--- config.mk ---
export PLATFORM = ihp-sg13g2
export DESIGN_NAME = booth_seq_mult
export DESIGN_NICKNAME = d
export VERILOG_FILES = /design/src/rtl/booth_seq_mult_pkg.sv /design/src/rtl/booth_seq_mult_recode.sv /design/src/rtl/booth_seq_mult.sv
export SDC_FILE = /design/constraint.sdc
export NUM_CORES = 1
export LEC_CHECK = 0
export BUFFER_PORTS_ARGS = -buffer_cell sg13g2_buf_1
export CAP_MARGIN = 25
export CORE_UTILIZATION = 50
export DETAILED_ROUTE_END_ITERATION = 6
export MAX_ROUTING_LAYER = Metal4
export PLACE_DENSITY = 0.72
export SETUP_SLACK_MARGIN = 0.2
export SYNTH_ARGS = -nofsm -noshare
export SYNTH_HDL_FRONTEND = slang
export SYNTH_SLANG_ARGS = --single-unit
--- constraint.sdc ---
create_clock -name clock -period 10.4 [get_ports clock]
set_input_delay 1.56 -clock clock [delete_from_list [all_inputs] [get_ports clock]]
set_output_delay 1.56 -clock clock [all_outputs]
set_load 0.03 [all_outputs]
--- src/rtl/booth_seq_mult_pkg.sv ---
// ============================================================================
// booth_seq_mult_pkg : shared FSM encoding and radix-dependent sizing helpers
//   Build option: BOOTH_RADIX4_EN selects radix-4 modified Booth stepping.
// Revision: 1.0
// ============================================================================
`default_nettype none

package booth_seq_mult_pkg;

    typedef enum logic [1:0] {
        ST_IDLE = 2'd0,
        ST_RUN  = 2'd1,
        ST_DONE = 2'd2
    } state_t;

`ifdef BOOTH_RADIX4_EN
    localparam int c_SHIFT = 2;
    localparam int c_WIN_W = 3;

    // Extended width rounded up to even so the 2-bit windows tile it exactly.
    function automatic int ew_of(input int width);
        return ((width + 3) / 2) * 2;
    endfunction

    function automatic int iter_of(input int width);
        return ew_of(width) / 2;
    endfunction
`else
    localparam int c_SHIFT = 1;
    localparam int c_WIN_W = 2;

    function automatic int ew_of(input int width);
        return width + 1;
    endfunction

    function automatic int iter_of(input int width);
        return width + 1;
    endfunction
`endif

endpackage

`default_nettype wire

--- src/rtl/booth_seq_mult_recode.sv ---
// ============================================================================
// booth_seq_mult_recode : maps a Booth window onto a signed addend (0, +-M, +-2M)
//   Build option: BOOTH_RADIX4_EN widens the window to three bits.
// Revision: 1.0
// ============================================================================
`default_nettype none

module booth_seq_mult_recode
    import booth_seq_mult_pkg::*;
#(
    parameter int EW = 33
) (
    input  logic [c_WIN_W-1:0] window,
    input  logic [EW-1:0]      mcand,
    output logic [EW:0]        addend
);

    logic [EW:0] w_m;

    assign w_m = {mcand[EW-1], mcand};

`ifdef BOOTH_RADIX4_EN
    logic [EW:0] w_m2;

    assign w_m2 = {mcand, 1'b0};

    always_comb begin
        addend = '0;
        case (window)
            3'b001, 3'b010: addend = w_m;
            3'b011:         addend = w_m2;
            3'b100:         addend = -w_m2;
            3'b101, 3'b110: addend = -w_m;
            default:        addend = '0;
        endcase
    end
`else
    always_comb begin
        addend = '0;
        case (window)
            2'b01:   addend = w_m;
            2'b10:   addend = -w_m;
            default: addend = '0;
        endcase
    end
`endif

endmodule

`default_nettype wire

--- src/rtl/booth_seq_mult.sv ---
// ============================================================================
// booth_seq_mult : sequential Booth multiplier, one step per clock, start/busy/done
//   Build option: BOOTH_RADIX4_EN selects radix-4 (fewer steps, same results).
// Revision: 1.0
// ============================================================================
`default_nettype none

module booth_seq_mult
    import booth_seq_mult_pkg::*;
#(
    parameter int WIDTH = 32
) (
    input  logic                 clock,
    input  logic                 clear,
    input  logic                 start,
    input  logic                 is_signed,
    input  logic [WIDTH-1:0]     multiplicand,
    input  logic [WIDTH-1:0]     multiplier,
    output logic                 busy,
    output logic                 done,
    output logic [2*WIDTH-1:0]   product
);

    localparam int c_EW   = ew_of(WIDTH);
    localparam int c_ITER = iter_of(WIDTH);
    localparam int c_CW   = $clog2(c_ITER + 1);

    state_t               r_state;
    state_t               w_next_state;
    logic                 w_accept;
    logic                 w_last;

    logic [c_CW-1:0]      r_count;
    logic [c_EW:0]        r_acc;
    logic [c_EW-1:0]      r_q;
    logic                 r_q1;
    logic [c_EW-1:0]      r_mcand;
    logic [2*WIDTH-1:0]   r_product;

    logic [c_EW-1:0]      w_m_ext;
    logic [c_EW-1:0]      w_q_ext;
    logic [c_WIN_W-1:0]   w_window;
    logic [c_EW:0]        w_addend;
    logic [c_EW:0]        w_sum;
    logic [2*c_EW+1:0]    w_shifted;

    // Unsigned mode simply forces the extension bits to zero.
    assign w_m_ext = {{(c_EW-WIDTH){is_signed & multiplicand[WIDTH-1]}}, multiplicand};
    assign w_q_ext = {{(c_EW-WIDTH){is_signed & multiplier[WIDTH-1]}}, multiplier};

`ifdef BOOTH_RADIX4_EN
    assign w_window = {r_q[1:0], r_q1};
`else
    assign w_window = {r_q[0], r_q1};
`endif

    booth_seq_mult_recode #(
        .EW (c_EW)
    ) u_recode (
        .window (w_window),
        .mcand  (r_mcand),
        .addend (w_addend)
    );

    assign w_sum     = r_acc + w_addend;
    assign w_shifted = $signed({w_sum, r_q, r_q1}) >>> c_SHIFT;
    assign w_last    = (r_count == c_CW'(1));

    always_ff @(posedge clock or posedge clear) begin
        if (clear) begin
            r_state <= ST_IDLE;
        end else begin
            r_state <= w_next_state;
        end
    end

    always_comb begin
        w_next_state = r_state;
        w_accept     = 1'b0;
        busy         = 1'b0;
        done         = 1'b0;
        case (r_state)
            ST_IDLE: begin
                if (start) begin
                    w_accept     = 1'b1;
                    w_next_state = ST_RUN;
                end
            end
            ST_RUN: begin
                busy = 1'b1;
                if (w_last) begin
                    w_next_state = ST_DONE;
                end
            end
            ST_DONE: begin
                done = 1'b1;
                if (start) begin
                    w_accept     = 1'b1;
                    w_next_state = ST_RUN;
                end else begin
                    w_next_state = ST_IDLE;
                end
            end
            default: w_next_state = ST_IDLE;
        endcase
    end

    always_ff @(posedge clock or posedge clear) begin
        if (clear) begin
            r_count   <= '0;
            r_acc     <= '0;
            r_q       <= '0;
            r_q1      <= 1'b0;
            r_mcand   <= '0;
            r_product <= '0;
        end else if (w_accept) begin
            r_count   <= c_CW'(c_ITER);
            r_acc     <= '0;
            r_q       <= w_q_ext;
            r_q1      <= 1'b0;
            r_mcand   <= w_m_ext;
        end else if (r_state == ST_RUN) begin
            r_count   <= r_count - c_CW'(1);
            r_acc     <= w_shifted[2*c_EW+1:c_EW+1];
            r_q       <= w_shifted[c_EW:1];
            r_q1      <= w_shifted[0];
            // The final shift leaves the full product in {acc, Q}.
            if (w_last) begin
                r_product <= w_shifted[2*WIDTH:1];
            end
        end
    end

    assign product = r_product;

endmodule

`default_nettype wire
==> summary by stage, run 1 <==
Detailed routing
In this run, the number of DRC markers left after iteration 0 of detailed routing was ~460. The wire length per cell is ~26 um. Dividing the detail-routed via count by the number of cells gives around 6.3. Before antenna repair, the detailed router went through 5 iterations. The detail route stage leaves a number of antenna-violating nets equal to 0. The final route contains between 8000 and 9000 vias.

The total DRC errors in the routed layout is 0. The final layout contains routed wiring with a total length of roughly 35000 um.

Cells and area
The finished layout holds 1357 standard cells, fillers aside. In the final layout, the share of cells above drive strength 1 is 0.04937. At the end of the flow the core is filled with cells to 0.5722. Counting the fill cells in the layout gives between 1500 and 2000. The layout overhead on the synthesized area is 13.36%. In the layout the commonest cells are sg13g2_buf_1 (243), sg13g2_nand2_1 (184), sg13g2_dfrbpq_1 (172). The final layout contains about 1400 nets. The repair_antennas step left the layout with diodes totalling 0. The library cell used most frequently in the layout, excluding fill and tap cells, is sg13g2_buf_1.

The total non-filler cell area in the finished layout is about 0.02 mm2.

Critical path
The worst-case register-to-register setup slack is between 6 and 7 ns. For the worst setup path, the data arrival time is just under 4 ns. The worst register-to-register path ends at r_acc[31]$_DFFE_PP0P_. In this run the critical register-to-register path is launched from r_q[0]$_DFFE_PP0P_.

The worst setup path is captured at a register. The largest single stage delay on the critical path is ~0.31 ns. The endpoint of the most critical setup path is r_acc[31]$_DFFE_PP0P_. In this run the worst path has a maximum fanout of 8. The critical path start-end classification is reg -> reg. The slowest stage of the critical path is the sg13g2_a221oi_1 cell.

The startpoint of the most critical setup path is r_q[0]$_DFFE_PP0P_. Among the stages of the critical path, the cell type that occurs most often is sg13g2_a221oi_1. Data on the critical path is required at its endpoint by ~11 ns. The worst setup path is launched from a register. The signal on the critical path passes through nand2b_1 -> buf_1 -> o21ai_1 -> a221oi_1 -> a221oi_1 -> nand3b_1 -> a221oi_1 -> o21ai_1 -> or3_2 -> and4_1 -> or4_2 -> a221oi_1 -> or4_2 -> nand3_1 -> a221oi_1 -> nor3_2 -> or3_1 -> nand3_1.

Counting cells, the worst reg-to-reg path comes to 18.

Die
In this run the horizontal extent of the chip is between 200 and 250 um. roughly 130 I/O pins were placed. The area of the core region is between 0.03 and 0.04 mm2. In this run the core area contains 50 standard-cell rows. The die covers ~0.051 mm2.

The well tap count is 0. For this configuration, the core starts out at a cell density of 0.5048. The die is around 230 um tall.

Global routing
The residual overflow from global routing is 0. The number of global-route vias before repair is slightly below 9000. The initial antenna violation count was 0.

The overall track demand over capacity in global routing is 0.1263. The first-pass GRT wire length is about 56000 um. After global routing, the most crowded layer is Metal2. The pin count of the biggest net entering global routing is 17.

In the global route stage, Metal2 resource usage came out at 0.2249. In the global route stage, Metal4 resource usage came out at 0.001637. In the global route stage, Metal3 resource usage came out at 0.1467.

Timing
The transition time at the pin with the least slew margin is approximately 0.43 ns. The worst-case setup margin in the final layout is ~6.7 ns. The number of max-fanout violations in the final report was 1. The final number of max-transition violations is 0. Setup violations remaining at the end of the flow were counted as 0. On the final layout, the worst hold slack is approximately 0.28 ns. The setup skew after layout is 0.01802 ns. The setup TNS is 0 ns. Based on the critical path, the design can be clocked at up to approximately 0.27 GHz. The relative slew slack is 0.8273. The final critical-path share of the clock period is 0.3546. Setup repair after global routing left no endpoint under its margin. The clock period minus final worst setup slack is 3.688 ns.

The final hold violation count is 0.

Placed design
The count of port buffers added during placement is between 100 and 150. The instance area at placement is 0.01899 mm2. Counting tap cells, the placed design contains a total of between 1000 and 1500 instances. The routability congestion estimate from global placement is between 0.7 and 0.8. Prior to clock tree synthesis, the placed netlist has a worst setup slack of around 6.8 ns.

The half-perimeter wire length after detailed placement is about 28000 um.

Run
The number of violations of the max-capacitance limit is 0.

Pwr
In this run the power spent charging and discharging nets is about 1.2 mW. Of the total power, the clock network draws 0.192. The worst-case vdd ir drop is between 0.003 and 0.004 V.

The internal power of the cells is 2.325 mW. The share of total power dissipated in combinational logic is 0.377. The total power is 3.522 mW. The leakage dissipation is approximately 1100 nW. Of the total power, the share spent switching nets is 0.3395. Of the total power, registers draw 0.431. Power spread over the standard cell area amounts to 171.3 mW/mm2.

Clocking
The number of buffers inserted during clock tree synthesis is 49. The number of hold buffers added after CTS was 0. The cell sitting at the root of the clock tree is a sg13g2_buf_8. TritonCTS built the clock tree. The setup fix buffers added after clock tree synthesis is 0. The worst-skew pair later-pin latency is about 0.38 ns.

The clock passes through at most 3 buffers. The number of gates given a new drive strength after cts is 0. The clock transition at the register clock pins on the worst setup and hold paths after CTS is approximately 0.030 ns. The count of H-tree levels built during CTS is 5.

For this design, the sink count on the clock tree is 172.

Logic synthesis
The share of synthesized area in the top cell type comes to 0.4647. Dividing the synthesized area by the synthesized cell count gives between 15 and 20 um2. Synthesis instantiated 36 different standard cells from the library. Of all cell types, the one taking the most synthesized area is sg13g2_dfrbpq_1. The area of the mapped netlist is ~0.018 mm2.

The number of nets produced by synthesis is roughly 1200. The most used flip-flop cell after synthesis is sg13g2_dfrbpq_1. Ranked by total cell area, the synthesized netlist is headed by sg13g2_dfrbpq_1 (46%), sg13g2_nand2_1 (7.4%), sg13g2_o21ai_1 (7.1%), sg13g2_mux2_1 (5.4%), sg13g2_xnor2_1 (3.5%).

The sequential-to-total area share from yosys stat is 0.4647. The post-synthesis instance total is approximately 1200. Counting flops and latches in the post-synthesis netlist gives between 150 and 200. The yosys synthesis warning count is 1.

Hold path
The path class of the tightest hold or removal check is reg -> reg. The source of the worst hold timing path is product[52]$_DFFE_PP0P_.

Status
The flow ran to the end, but the final reports show violations. The checks that failed: max-fanout violations.
## flip-flops by register name (all words and copies together) (netlist names)
| register | count |
|---|---|
| product | 64 |
| r_acc | 33 |
| r_count | 6 |
| r_mcand | 33 |
| r_q | 33 |
| r_q1 | 1 |
| r_state | 2 |
## logic make-up (layout without fill, tap and decap cells)
logic type | Yosys count | in the layout | share of synthesized area
AND/OR/NAND/NOR | 449 | 449 | 0.2154
XOR/XNOR | 61 | 61 | 0.04883
multiplexers | 54 | 54 | 0.05403
AO/OA/AOI/OAI | 276 | 276 | 0.1545
buffers and inverters | 145 | 345 | 0.06254
flip-flops | 172 | 172 | 0.4647
## critical path, delay by kind of cell, from the launching register on
kind | cells | cell delay (ns)
compound gates | 7 | 1.58
buf+inv | 1 | 0.19
flops | 1 | 0.23
simple gates | 10 | 1.58
## synthesized netlist by cell type, types with 2 or more instances
| cell | instances |
|---|---|
| sg13g2_nor2_1 | 66 |
| sg13g2_xor2_1 | 17 |
| sg13g2_o21ai_1 | 141 |
| sg13g2_or2_1 | 11 |
| sg13g2_or4_2 | 2 |
| sg13g2_dfrbpq_1 | 172 |
| sg13g2_and3_1 | 4 |
| sg13g2_a21o_1 | 23 |
| sg13g2_a21oi_1 | 39 |
| sg13g2_nor3_1 | 25 |
| sg13g2_nand3b_1 | 9 |
| sg13g2_nand2b_1 | 26 |
| sg13g2_a22oi_1 | 50 |
| sg13g2_nand2_1 | 184 |
| sg13g2_nand4_1 | 14 |
| sg13g2_buf_2 | 14 |
| sg13g2_and2_1 | 24 |
| sg13g2_inv_1 | 41 |
| sg13g2_nor2b_1 | 15 |
| sg13g2_a21oi_2 | 5 |
| sg13g2_a221oi_1 | 18 |
| sg13g2_nand3_1 | 31 |
| sg13g2_buf_1 | 77 |
| sg13g2_nor3_2 | 2 |
| sg13g2_or4_1 | 7 |
| sg13g2_nor4_1 | 11 |
| sg13g2_nor4_2 | 6 |
| sg13g2_xnor2_1 | 44 |
| sg13g2_mux2_1 | 54 |
| sg13g2_or3_1 | 5 |
| sg13g2_buf_8 | 4 |
| sg13g2_and4_1 | 4 |
| sg13g2_buf_4 | 9 |
## power by group through the flow
stage                     Sequential (mW)  Combinational (mW)  Clock, mW
after floorplan                      1.54                1.01          0
after global placement               1.52                1.30          0
after detailed placement             1.53                1.32          0
after CTS                            1.52                1.33      0.684
after global routing                 1.55                1.48      0.714
final                                1.52                1.33      0.676
## worst min path at each step
stage / endpoint / slack, ns / cells after the start
6_report: product[52]$_DFFE_PP0P_ / 0.28 / 2
3_5_place_dp: product[52]$_DFFE_PP0P_ / 0.27 / 2
5_1_grt: product[48]$_DFFE_PP0P_ / 0.29 / 2
4_1_cts: product[52]$_DFFE_PP0P_ / 0.28 / 2
3_3_place_gp: product[39]$_DFFE_PP0P_ / 0.27 / 2
2_1_floorplan: r_acc[12]$_DFFE_PP0P_ / 0.26 / 2
## final cells by class
cell class / count / area (um2) / share of cell area
Timing Repair Buffer: 243 / 1764 / 0.08579
Clock inverter: 12 / 65.32 / 0.003177
Sequential cell: 172 / 8426 / 0.4099
Clock buffer: 49 / 1504 / 0.07317
Inverter: 41 / 223.2 / 0.01086
Multi-Input combinational cell: 840 / 8575 / 0.4171
## per-layer routing
| layer | part of all wire | wire length [um] |
|---|---|---|
| Metal2 | 0.52 | 18240 |
| Metal3 | 0.45 | 15850 |
| Metal4 | 0.029 | 1013 |
| Metal5 | 0 | 0 |
Note: power is estimated with default switching activity, not from simulation.
==> run 2: changes to the inputs <==
- ABC_AREA: default -> 1
- PLACE_DENSITY: 0.72 -> 0.76
- clock period: 10.4 -> 3.1 ns (I/O delays scaled with it)
==> summary by stage, run 2 <==
Cells and area
From synthesis to final layout, the design area changed by 22.81%. The total non-filler cell area in the finished layout is 0.01966 mm2 (-4.4%). The area of the multi-input gates was 0.006878 mm2 (-20%). The final core utilization is 0.6331 (+0.06090). The most common cell after layout, fill and taps aside is sg13g2_buf_1.

The number of fillers in the final layout is 1545 (-19%). The flip-flop count of the largest register, all copies and words added was 64 (unchanged). The number of diodes added for antenna fixing came to 0 (unchanged). The register area is 0.008435 mm2 (+0.11%). The library cells used most frequently in the layout, excluding fill and tap cells, are sg13g2_buf_1 (278), sg13g2_dfrbpq_1 (167), sg13g2_nand2_1 (154). The share of final-layout standard cells stronger than drive strength 1 is 0.1164 (+0.06704). The layout net count is 1398 (-1.2%).

Pwr
The share of total power consumed by net switching came to 0.3415 (+0.002003). The total power is 12.06 mW (+240%). The leakage dissipation is 848.9 nW (-22%).

The internal power of the cells is 7.941 mW (+240%). The areal power density over the cells is 613.5 mW/mm2 (+260%). The net switching power of the design is 4.118 mW (+240%). The clock share of power came to 0.188 (-0.004). The share of power burned in registers is 0.416 (-0.015). The worst-case vdd ir drop is 0.01368 V (+320%). The power share of the combinational group is 0.396 (+0.019).

Clocking
The worst-skew pair later-pin latency is 0.38 ns (about the same). The clock tree buffer depth came to 3 (unchanged). The count of H-tree levels built during CTS is 5 (unchanged). The count of hold-fix buffers inserted at cts is 0 (unchanged). The root buffer selected by CTS is sg13g2_buf_8. The clock transition at the register clock pins on the worst setup and hold paths after CTS was 0.03 ns (about the same). The clock sink count is 172 (unchanged). The CTS tree is built.

The number of buffers inserted during clock tree synthesis is 49 (unchanged).

Logic synthesis
The area of the mapped netlist was 0.01601 mm2 (-12%). The most frequent cell after synthesis is sg13g2_nand2_1. The count of cell types in the netlist is 30 (-17%). The most instantiated flip-flop cell in the synthesis netlist is sg13g2_dfrbpq_1.

The biggest area contributor in the post-synthesis netlist is sg13g2_dfrbpq_1. The sequential-to-total area share from yosys stat came to 0.5265 (+0.06177). The post-synthesis area per instance came to 15.63 um2 (-0.27%). By area the synthesized netlist is led by sg13g2_dfrbpq_1 (53%), sg13g2_nand2_1 (8.4%), sg13g2_a21oi_1 (5.0%), sg13g2_nor2_1 (4.8%), sg13g2_o21ai_1 (4.3%). The portion of synthesized cell area occupied by the leading cell type is 0.5265 (+0.06177). The count of state elements after synthesis is 172 (unchanged). The post-synthesis instance total is 1024 (-11%). Sorting the synthesized cells by how often they occur yields sg13g2_nand2_1 (185), sg13g2_dfrbpq_1 (172), sg13g2_nor2_1 (106), sg13g2_inv_1 (97), sg13g2_a21oi_1 (89). The yosys synthesis warning count came to 1 (unchanged).

The number of nets produced by synthesis is 1092 (-11%).

Critical path
The type of origin of the critical path is a register. The slowest cell on the critical path is sg13g2_nand3_1. The worst-case register-to-register setup slack is -0.27 ns (-6.98 ns). The required time at the worst-slack endpoint is 3.34 ns (-7.31 ns). The startpoint identified for the worst register-to-register timing path is r_mcand[0]$_DFFE_PP0P_. The worst setup path is captured at a register. The arrival time of data at the critical path endpoint is 3.61 ns (-0.33 ns). The peak per-stage delay on the critical path came to 0.21 ns (-0.10 ns).

The critical path start-end classification is reg -> reg. The capture instance of the worst register-to-register path is product[47]$_DFFE_PP0P_. The most numerous cell type found on the critical path is sg13g2_buf_2.

The count of cells along the worst register-to-register path is 34 (+16). The maximum fanout encountered on the critical timing path is 3 (-5).

Global routing
The residual overflow from global routing is 0 (unchanged). The overall track demand over capacity in global routing came to 0.1332 (+0.006846). The pin count of the biggest net entering global routing is 17 (unchanged). The first-pass GRT wire length came to 52030 um (-6.9%). The number of global-route vias before repair is 8146 (-6.8%). The initial antenna violation count is 0 (unchanged).

Hold path
The worst hold path belongs to the class in -> reg. The cell count of the worst hold path is 3 (+1). The source of the worst hold timing path is multiplicand[24]. The endpoint of the worst hold path is r_mcand[24]$_DFFE_PP0P_.

Detailed routing
The final antenna-violating net count is 0 (unchanged). The ratio of routed vias to standard cells is 5.881 (-6.9%). The total wire length was 32900 um (-6.3%). The wire length per cell is 24.55 um (-5.1%). The violation count after the first detailed-routing iteration is 340 (-26%). The total DRC errors in the routed layout is 0 (unchanged).

The overall via count from detail_route was 7880 (-8.0%). The first-pass iteration count of the detailed router came to 5 (unchanged).

Timing
The maximum frequency from static timing analysis is 0.2966 GHz (+9.4%). The final number of max-transition violations was 0 (unchanged). The relative slew slack was 0.8868 (+0.05954). The transition time at the pin with the least slew margin is 0.2837 ns (-0.1493 ns).

The setup skew after layout is 0.01977 ns (+0.001748 ns). The final critical-path share of the clock period is 1.088 (+0.7330). The clock period minus final worst setup slack was 3.372 ns (-0.3163 ns). The worst-case setup margin in the final layout was -0.2718 ns (-6.984 ns). The number of max-fanout violations in the final report is 1 (unchanged). The final hold violation count is 0 (unchanged). The worst-case hold slack is 0.2505 ns (-0.02611 ns). The setup TNS came to -1.247 ns (-1.247 ns). Setup repair after global routing could not meet its margin everywhere.

The final setup violation count is 12 (+12).

Die
The area of the core region is 0.03105 mm2 (-14%). The effective utilization at floorplan was 0.5155 (+0.01075). The die span in x came to 213.9 um (-5.1%).

The total I/O pin count is 134 (unchanged). The well tap count is 0 (unchanged). The area of the die is 0.04576 mm2 (-10%). The row count is 46 (-8.0%). The overall die height is 213.9 um (-5.1%).

Placed design
The instance area at placement was 0.01733 mm2 (-8.7%). The half-perimeter wire length after detailed placement is 24150 um (-13%). The routability congestion estimate from global placement is 0.6668 (-8.0%).

The count of port buffers added during placement is 133 (unchanged).

Status
The flow ran to the end, but the final reports show violations. The final reports fail on max-fanout violations, negative setup slack.

Run
The number of violations of the max-capacitance limit is 0 (unchanged).
[run 2: cell type report]
cell class / instances / area share
inverter: 98 / 0.02806
sequential: 172 / 0.4291
clock inverter: 12 / 0.003323
timing repair buffer: 300 / 0.1131
clock buffer: 49 / 0.07652
multi-input combinational: 709 / 0.3499
[run 2: per-stage QoR]
step | setup WS, ns | instances
3_3_place_gp | 0.01130 | 1207
4_1_cts | -0.03318 | 1321
2_1_floorplan | 0.2558 | 1024
6_report | -0.2718 | 1340
5_1_grt | -0.5264 | 1340
3_5_place_dp | -0.08174 | 1207
[run 2: worst max-delay path, delay by kind of cell, from the launching register on]
kind | cells | cell delay, ns
buf+inv | 21 | 1.46
flops | 1 | 0.18
xor+xnor | 2 | 0.29
compound gates | 1 | 0.10
simple gates | 10 | 1.20
[run 2: worst max path at each step]
stage / from / endpoint / slack, ns / cells after the start
detailed placement: r_mcand[0]$_DFFE_PP0P_ / r_acc[31]$_DFFE_PP0P_ / -0.08 / 27
floorplan: r_mcand[0]$_DFFE_PP0P_ / r_acc[31]$_DFFE_PP0P_ / 0.26 / 28
global placement: r_mcand[0]$_DFFE_PP0P_ / r_acc[32]$_DFFE_PP0P_ / 0.01 / 30
global route: r_mcand[0]$_DFFE_PP0P_ / product[47]$_DFFE_PP0P_ / -0.53 / 34
finish: r_mcand[0]$_DFFE_PP0P_ / product[47]$_DFFE_PP0P_ / -0.27 / 34
CTS: r_mcand[1]$_DFFE_PP0P_ / r_acc[32]$_DFFE_PP0P_ / -0.03 / 30
[run 2: power by group through the flow]
stage                     logic, mW  clock network (mW)  registers, mW
final                          4.78                2.27           5.01
after global routing           5.30                2.40           5.10
after CTS                      4.52                2.29           5.01
after detailed placement       4.25                   0           5.02
after global placement         4.16                   0           5.01
after floorplan                2.85                   0           5.28
[run 2: cell families (layout without fill, tap and decap cells)]
family	Yosys count	after routing	synth area share
mux	33	33	0.03741
flops	172	172	0.5265
xor+xnor	60	60	0.05441
buf+inv	143	459	0.05441
compound gates	205	205	0.1216
simple gates	411	411	0.2058
[run 2: what timing repair did]
action | 4_1_cts | 5_1_grt
pin swaps | 33 | 32
endpoints found under the setup margin | 10 | 33
setup buffers | 53 | 19
resized for setup | 36 | 36
[run 2: layer usage]
layer,wire [um],up-vias,GRT usage,share of wire
Metal1,-,4113,-,-
Metal2,17090,3593,0.2345,0.52
Metal3,14760,174,0.1551,0.45
Metal4,1049,0,0.003761,0.032
Metal5,0,-,-,0
==> run 3: changes to the inputs <==
- CORE_ASPECT_RATIO: default -> 2
==> summary by stage, run 3 (same netlist as run 2, synthesis figures left out) <==
Detailed routing
The wire length per cell is 25.02 um (+1.9%). The final antenna-violating net count is 0 (unchanged). The total DRC errors in the routed layout was 0 (unchanged). The ratio of routed vias to standard cells came to 5.927 (+0.80%).

The overall via count from detail_route is 8008 (+1.6%). The first-pass iteration count of the detailed router is 5 (unchanged). The violation count after the first detailed-routing iteration is 575 (+69%).

The total wire length is 33800 um (+2.7%).

Global routing
The first-pass GRT wire length was 52560 um (+1.0%). The residual overflow from global routing is 0 (unchanged). The initial antenna violation count came to 0 (unchanged).

The overall track demand over capacity in global routing is 0.1332 (about the same). The number of global-route vias before repair is 7893 (-3.1%). The pin count of the biggest net entering global routing was 17 (unchanged).

Timing
The setup TNS came to -0.2767 ns (+0.9699 ns). The setup skew after layout is 0.008940 ns (-0.01083 ns). The number of max-fanout violations in the final report came to 1 (unchanged). The final critical-path share of the clock period is 1.045 (-0.04249). The maximum frequency from static timing analysis is 0.3086 GHz (+4.1%). The worst-case hold slack is 0.2762 ns (+0.02570 ns). The final number of max-transition violations came to 0 (unchanged). The clock period minus final worst setup slack was 3.240 ns (-0.1317 ns).

Setup repair after global routing could not meet its margin everywhere. The final setup violation count was 2 (-10). The worst-case setup margin in the final layout is -0.1400 ns (+0.1317 ns).

The transition time at the pin with the least slew margin came to 0.3618 ns (+0.07809 ns). The relative slew slack is 0.8557 (-0.03115). The final hold violation count is 0 (unchanged).

Hold path
The cell count of the worst hold path was 3 (unchanged). The startpoint identified for the worst hold timing path is multiplicand[15]. For hold timing, the worst endpoint is r_mcand[15]$_DFFE_PP0P_. The path class of the tightest hold or removal check is in -> reg.

Pwr
The worst-case vdd ir drop is 0.01399 V (+2.2%). The leakage dissipation came to 861.3 nW (+1.5%). The areal power density over the cells is 609.7 mW/mm2 (-0.61%).

Cells and area
The total non-filler cell area in the finished layout came to 0.01984 mm2 (+0.95%). The most common cell after layout, fill and taps aside is sg13g2_buf_1. The share of final-layout standard cells stronger than drive strength 1 is 0.1332 (+0.01682). The post-route non-filler standard cell count was 1351 (+0.82%). The layout net count is 1409 (+0.79%). The number of diodes added for antenna fixing came to 0 (unchanged).

Leaving out fill and tap cells, the most frequent cells in the layout are sg13g2_buf_1 (296), sg13g2_dfrbpq_1 (167), sg13g2_nand2_1 (132). The flip-flop count of the largest register, all copies and words added is 64 (unchanged). The layout overhead on the synthesized area is 23.97%.

Critical path
The arrival time of data at the critical path endpoint is 3.48 ns (-0.13 ns). The critical path is of the reg -> reg type. The number of buffer and inverter instances along the worst setup path is 25 (+19%). The maximum fanout encountered on the critical timing path is 3 (unchanged). The peak per-stage delay on the critical path is 0.19 ns (-0.02 ns). The worst-case register-to-register setup slack is -0.14 ns (+0.13 ns). In this run the critical register-to-register path is launched from r_mcand[2]$_DFFE_PP0P_. STA classifies the critical path startpoint as a register. The most frequent cell on the critical path is sg13g2_buf_1.

The required time at the worst-slack endpoint is 3.34 ns (about the same). The slowest cell on the critical path is sg13g2_dfrbpq_2. The count of cells along the worst register-to-register path is 39 (+15%). The worst register-to-register path ends at product[42]$_DFFE_PP0P_. The capturing element type of the critical path is a register. The family with the most delay on the worst path is buffers and inverters.

Placed design
The routability congestion estimate from global placement is 0.6811 (+2.1%). The instance area at placement is 0.01733 mm2 (about the same). The half-perimeter wire length after detailed placement is 24640 um (+2.0%). The count of port buffers added during placement is 133 (unchanged). The pre-CTS setup slack is -0.03387 ns (+0.04787 ns). The instance count after placement with tap cells included came to 1206 (-0.083%).

Die
The area of the core region came to 0.03149 mm2 (+1.4%). The overall die height is 288.0 um (+35%). The row count was 66 (+43%).

The effective utilization at floorplan is 0.5082 (-0.007306). The area of the die came to 0.04652 mm2 (+1.7%). The die span in x was 161.5 um (-24%). The well tap count came to 0 (unchanged). The total I/O pin count came to 134 (unchanged).

Clocking
The number of buffers inserted during clock tree synthesis is 49 (unchanged). The clock sink count was 172 (unchanged). The clock transition at the register clock pins on the worst setup and hold paths after CTS is 0.03 ns (about the same). The count of H-tree levels built during CTS came to 5 (unchanged). The clock tree buffer depth came to 3 (unchanged).

The root buffer selected by CTS is sg13g2_buf_8. TritonCTS built the clock tree. The worst-skew pair later-pin latency is 0.37 ns (about the same).

Run
The number of violations of the max-capacitance limit is 0 (unchanged).

Status
The final reports fail on max-fanout violations, negative setup slack. The run finished, with violations left.
run 3: cell count changes in the layout (fill, tap and decap cells not counted), moves of 2 or more:
cell            change
sg13g2_buf_1       +18
sg13g2_buf_2        -8
sg13g2_nand2_1     -22
sg13g2_nand2_2     +22
sg13g2_nor2_1       -5
sg13g2_nor2_2       +5
sg13g2_nor2b_1      -2
sg13g2_nor2b_2      +2
run 3: worst reg2reg max path: cells and delay by family (launching register included):
| family | cells | stage delay (ns) |
|---|---|---|
| and+or+nand+nor | 12 | 0.99 |
| buffers and inverters | 25 | 1.70 |
| xor gates and xnor gates | 1 | 0.14 |
| AOI/OAI and AO/OA | 1 | 0.08 |
| DFF | 1 | 0.19 |
run 3: how the worst max path moves through the flow:
| stage | from | end | slack [ns] | cells after the start |
|---|---|---|---|---|
| 2_1_floorplan | r_mcand[0]$_DFFE_PP0P_ | r_acc[31]$_DFFE_PP0P_ | 0.26 | 28 |
| 3_3_place_gp | r_mcand[1]$_DFFE_PP0P_ | r_acc[32]$_DFFE_PP0P_ | 0.1 | 28 |
| 3_5_place_dp | r_mcand[1]$_DFFE_PP0P_ | r_acc[32]$_DFFE_PP0P_ | -0.03 | 30 |
| 4_1_cts | r_mcand[1]$_DFFE_PP0P_ | r_acc[32]$_DFFE_PP0P_ | 0.02 | 30 |
| 5_1_grt | r_mcand[2]$_DFFE_PP0P_ | product[42]$_DFFE_PP0P_ | -0.39 | 39 |
| 6_report | r_mcand[2]$_DFFE_PP0P_ | product[42]$_DFFE_PP0P_ | -0.14 | 39 |
run 3: what timing repair did:
item                       in CTS  in global routing
setup buffers                  67                 17
cloned                          0                  0
gates resized for setup        50                 44
pin swaps                      45                 43
hold buffers                    0                  0
setup endpoints to repair      13                 27
run 3: through the flow:
step / utilization / power [mW]
5_1_grt: 0.6301 / 12.83
4_1_cts: 0.6218 / 11.88
6_report: 0.6301 / 12.10
2_1_floorplan: - / 8.124
3_3_place_gp: 0.5502 / 9.141
3_5_place_dp: 0.5502 / 9.256
run 3: area by class of cell:
type / count / area [um2]
clock inverter: 12 / 65.32
timing repair buffer: 311 / 2295
inverter: 98 / 547.9
sequential: 172 / 8435
fill: 1591 / 11650
clock buffer: 49 / 1504
multi-input combinational: 709 / 6996
run 3: report_power, final:
| part | switching, mW | internal, mW |
|---|---|---|
| clock network | 0.740 | 1.54 |
| logic | 3.00 | 1.82 |
| registers | 0.407 | 4.59 |
| total | 4.15 | 7.95 |
run 3: metal layers:
metal / up-vias / wire (um) / GRT usage
Metal4: 0 / 2028 / 0.004341
Metal1: 4127 / - / -
Metal5: - / 0 / -
Metal3: 326 / 13740 / 0.1379
Metal2: 3555 / 18030 / 0.2561
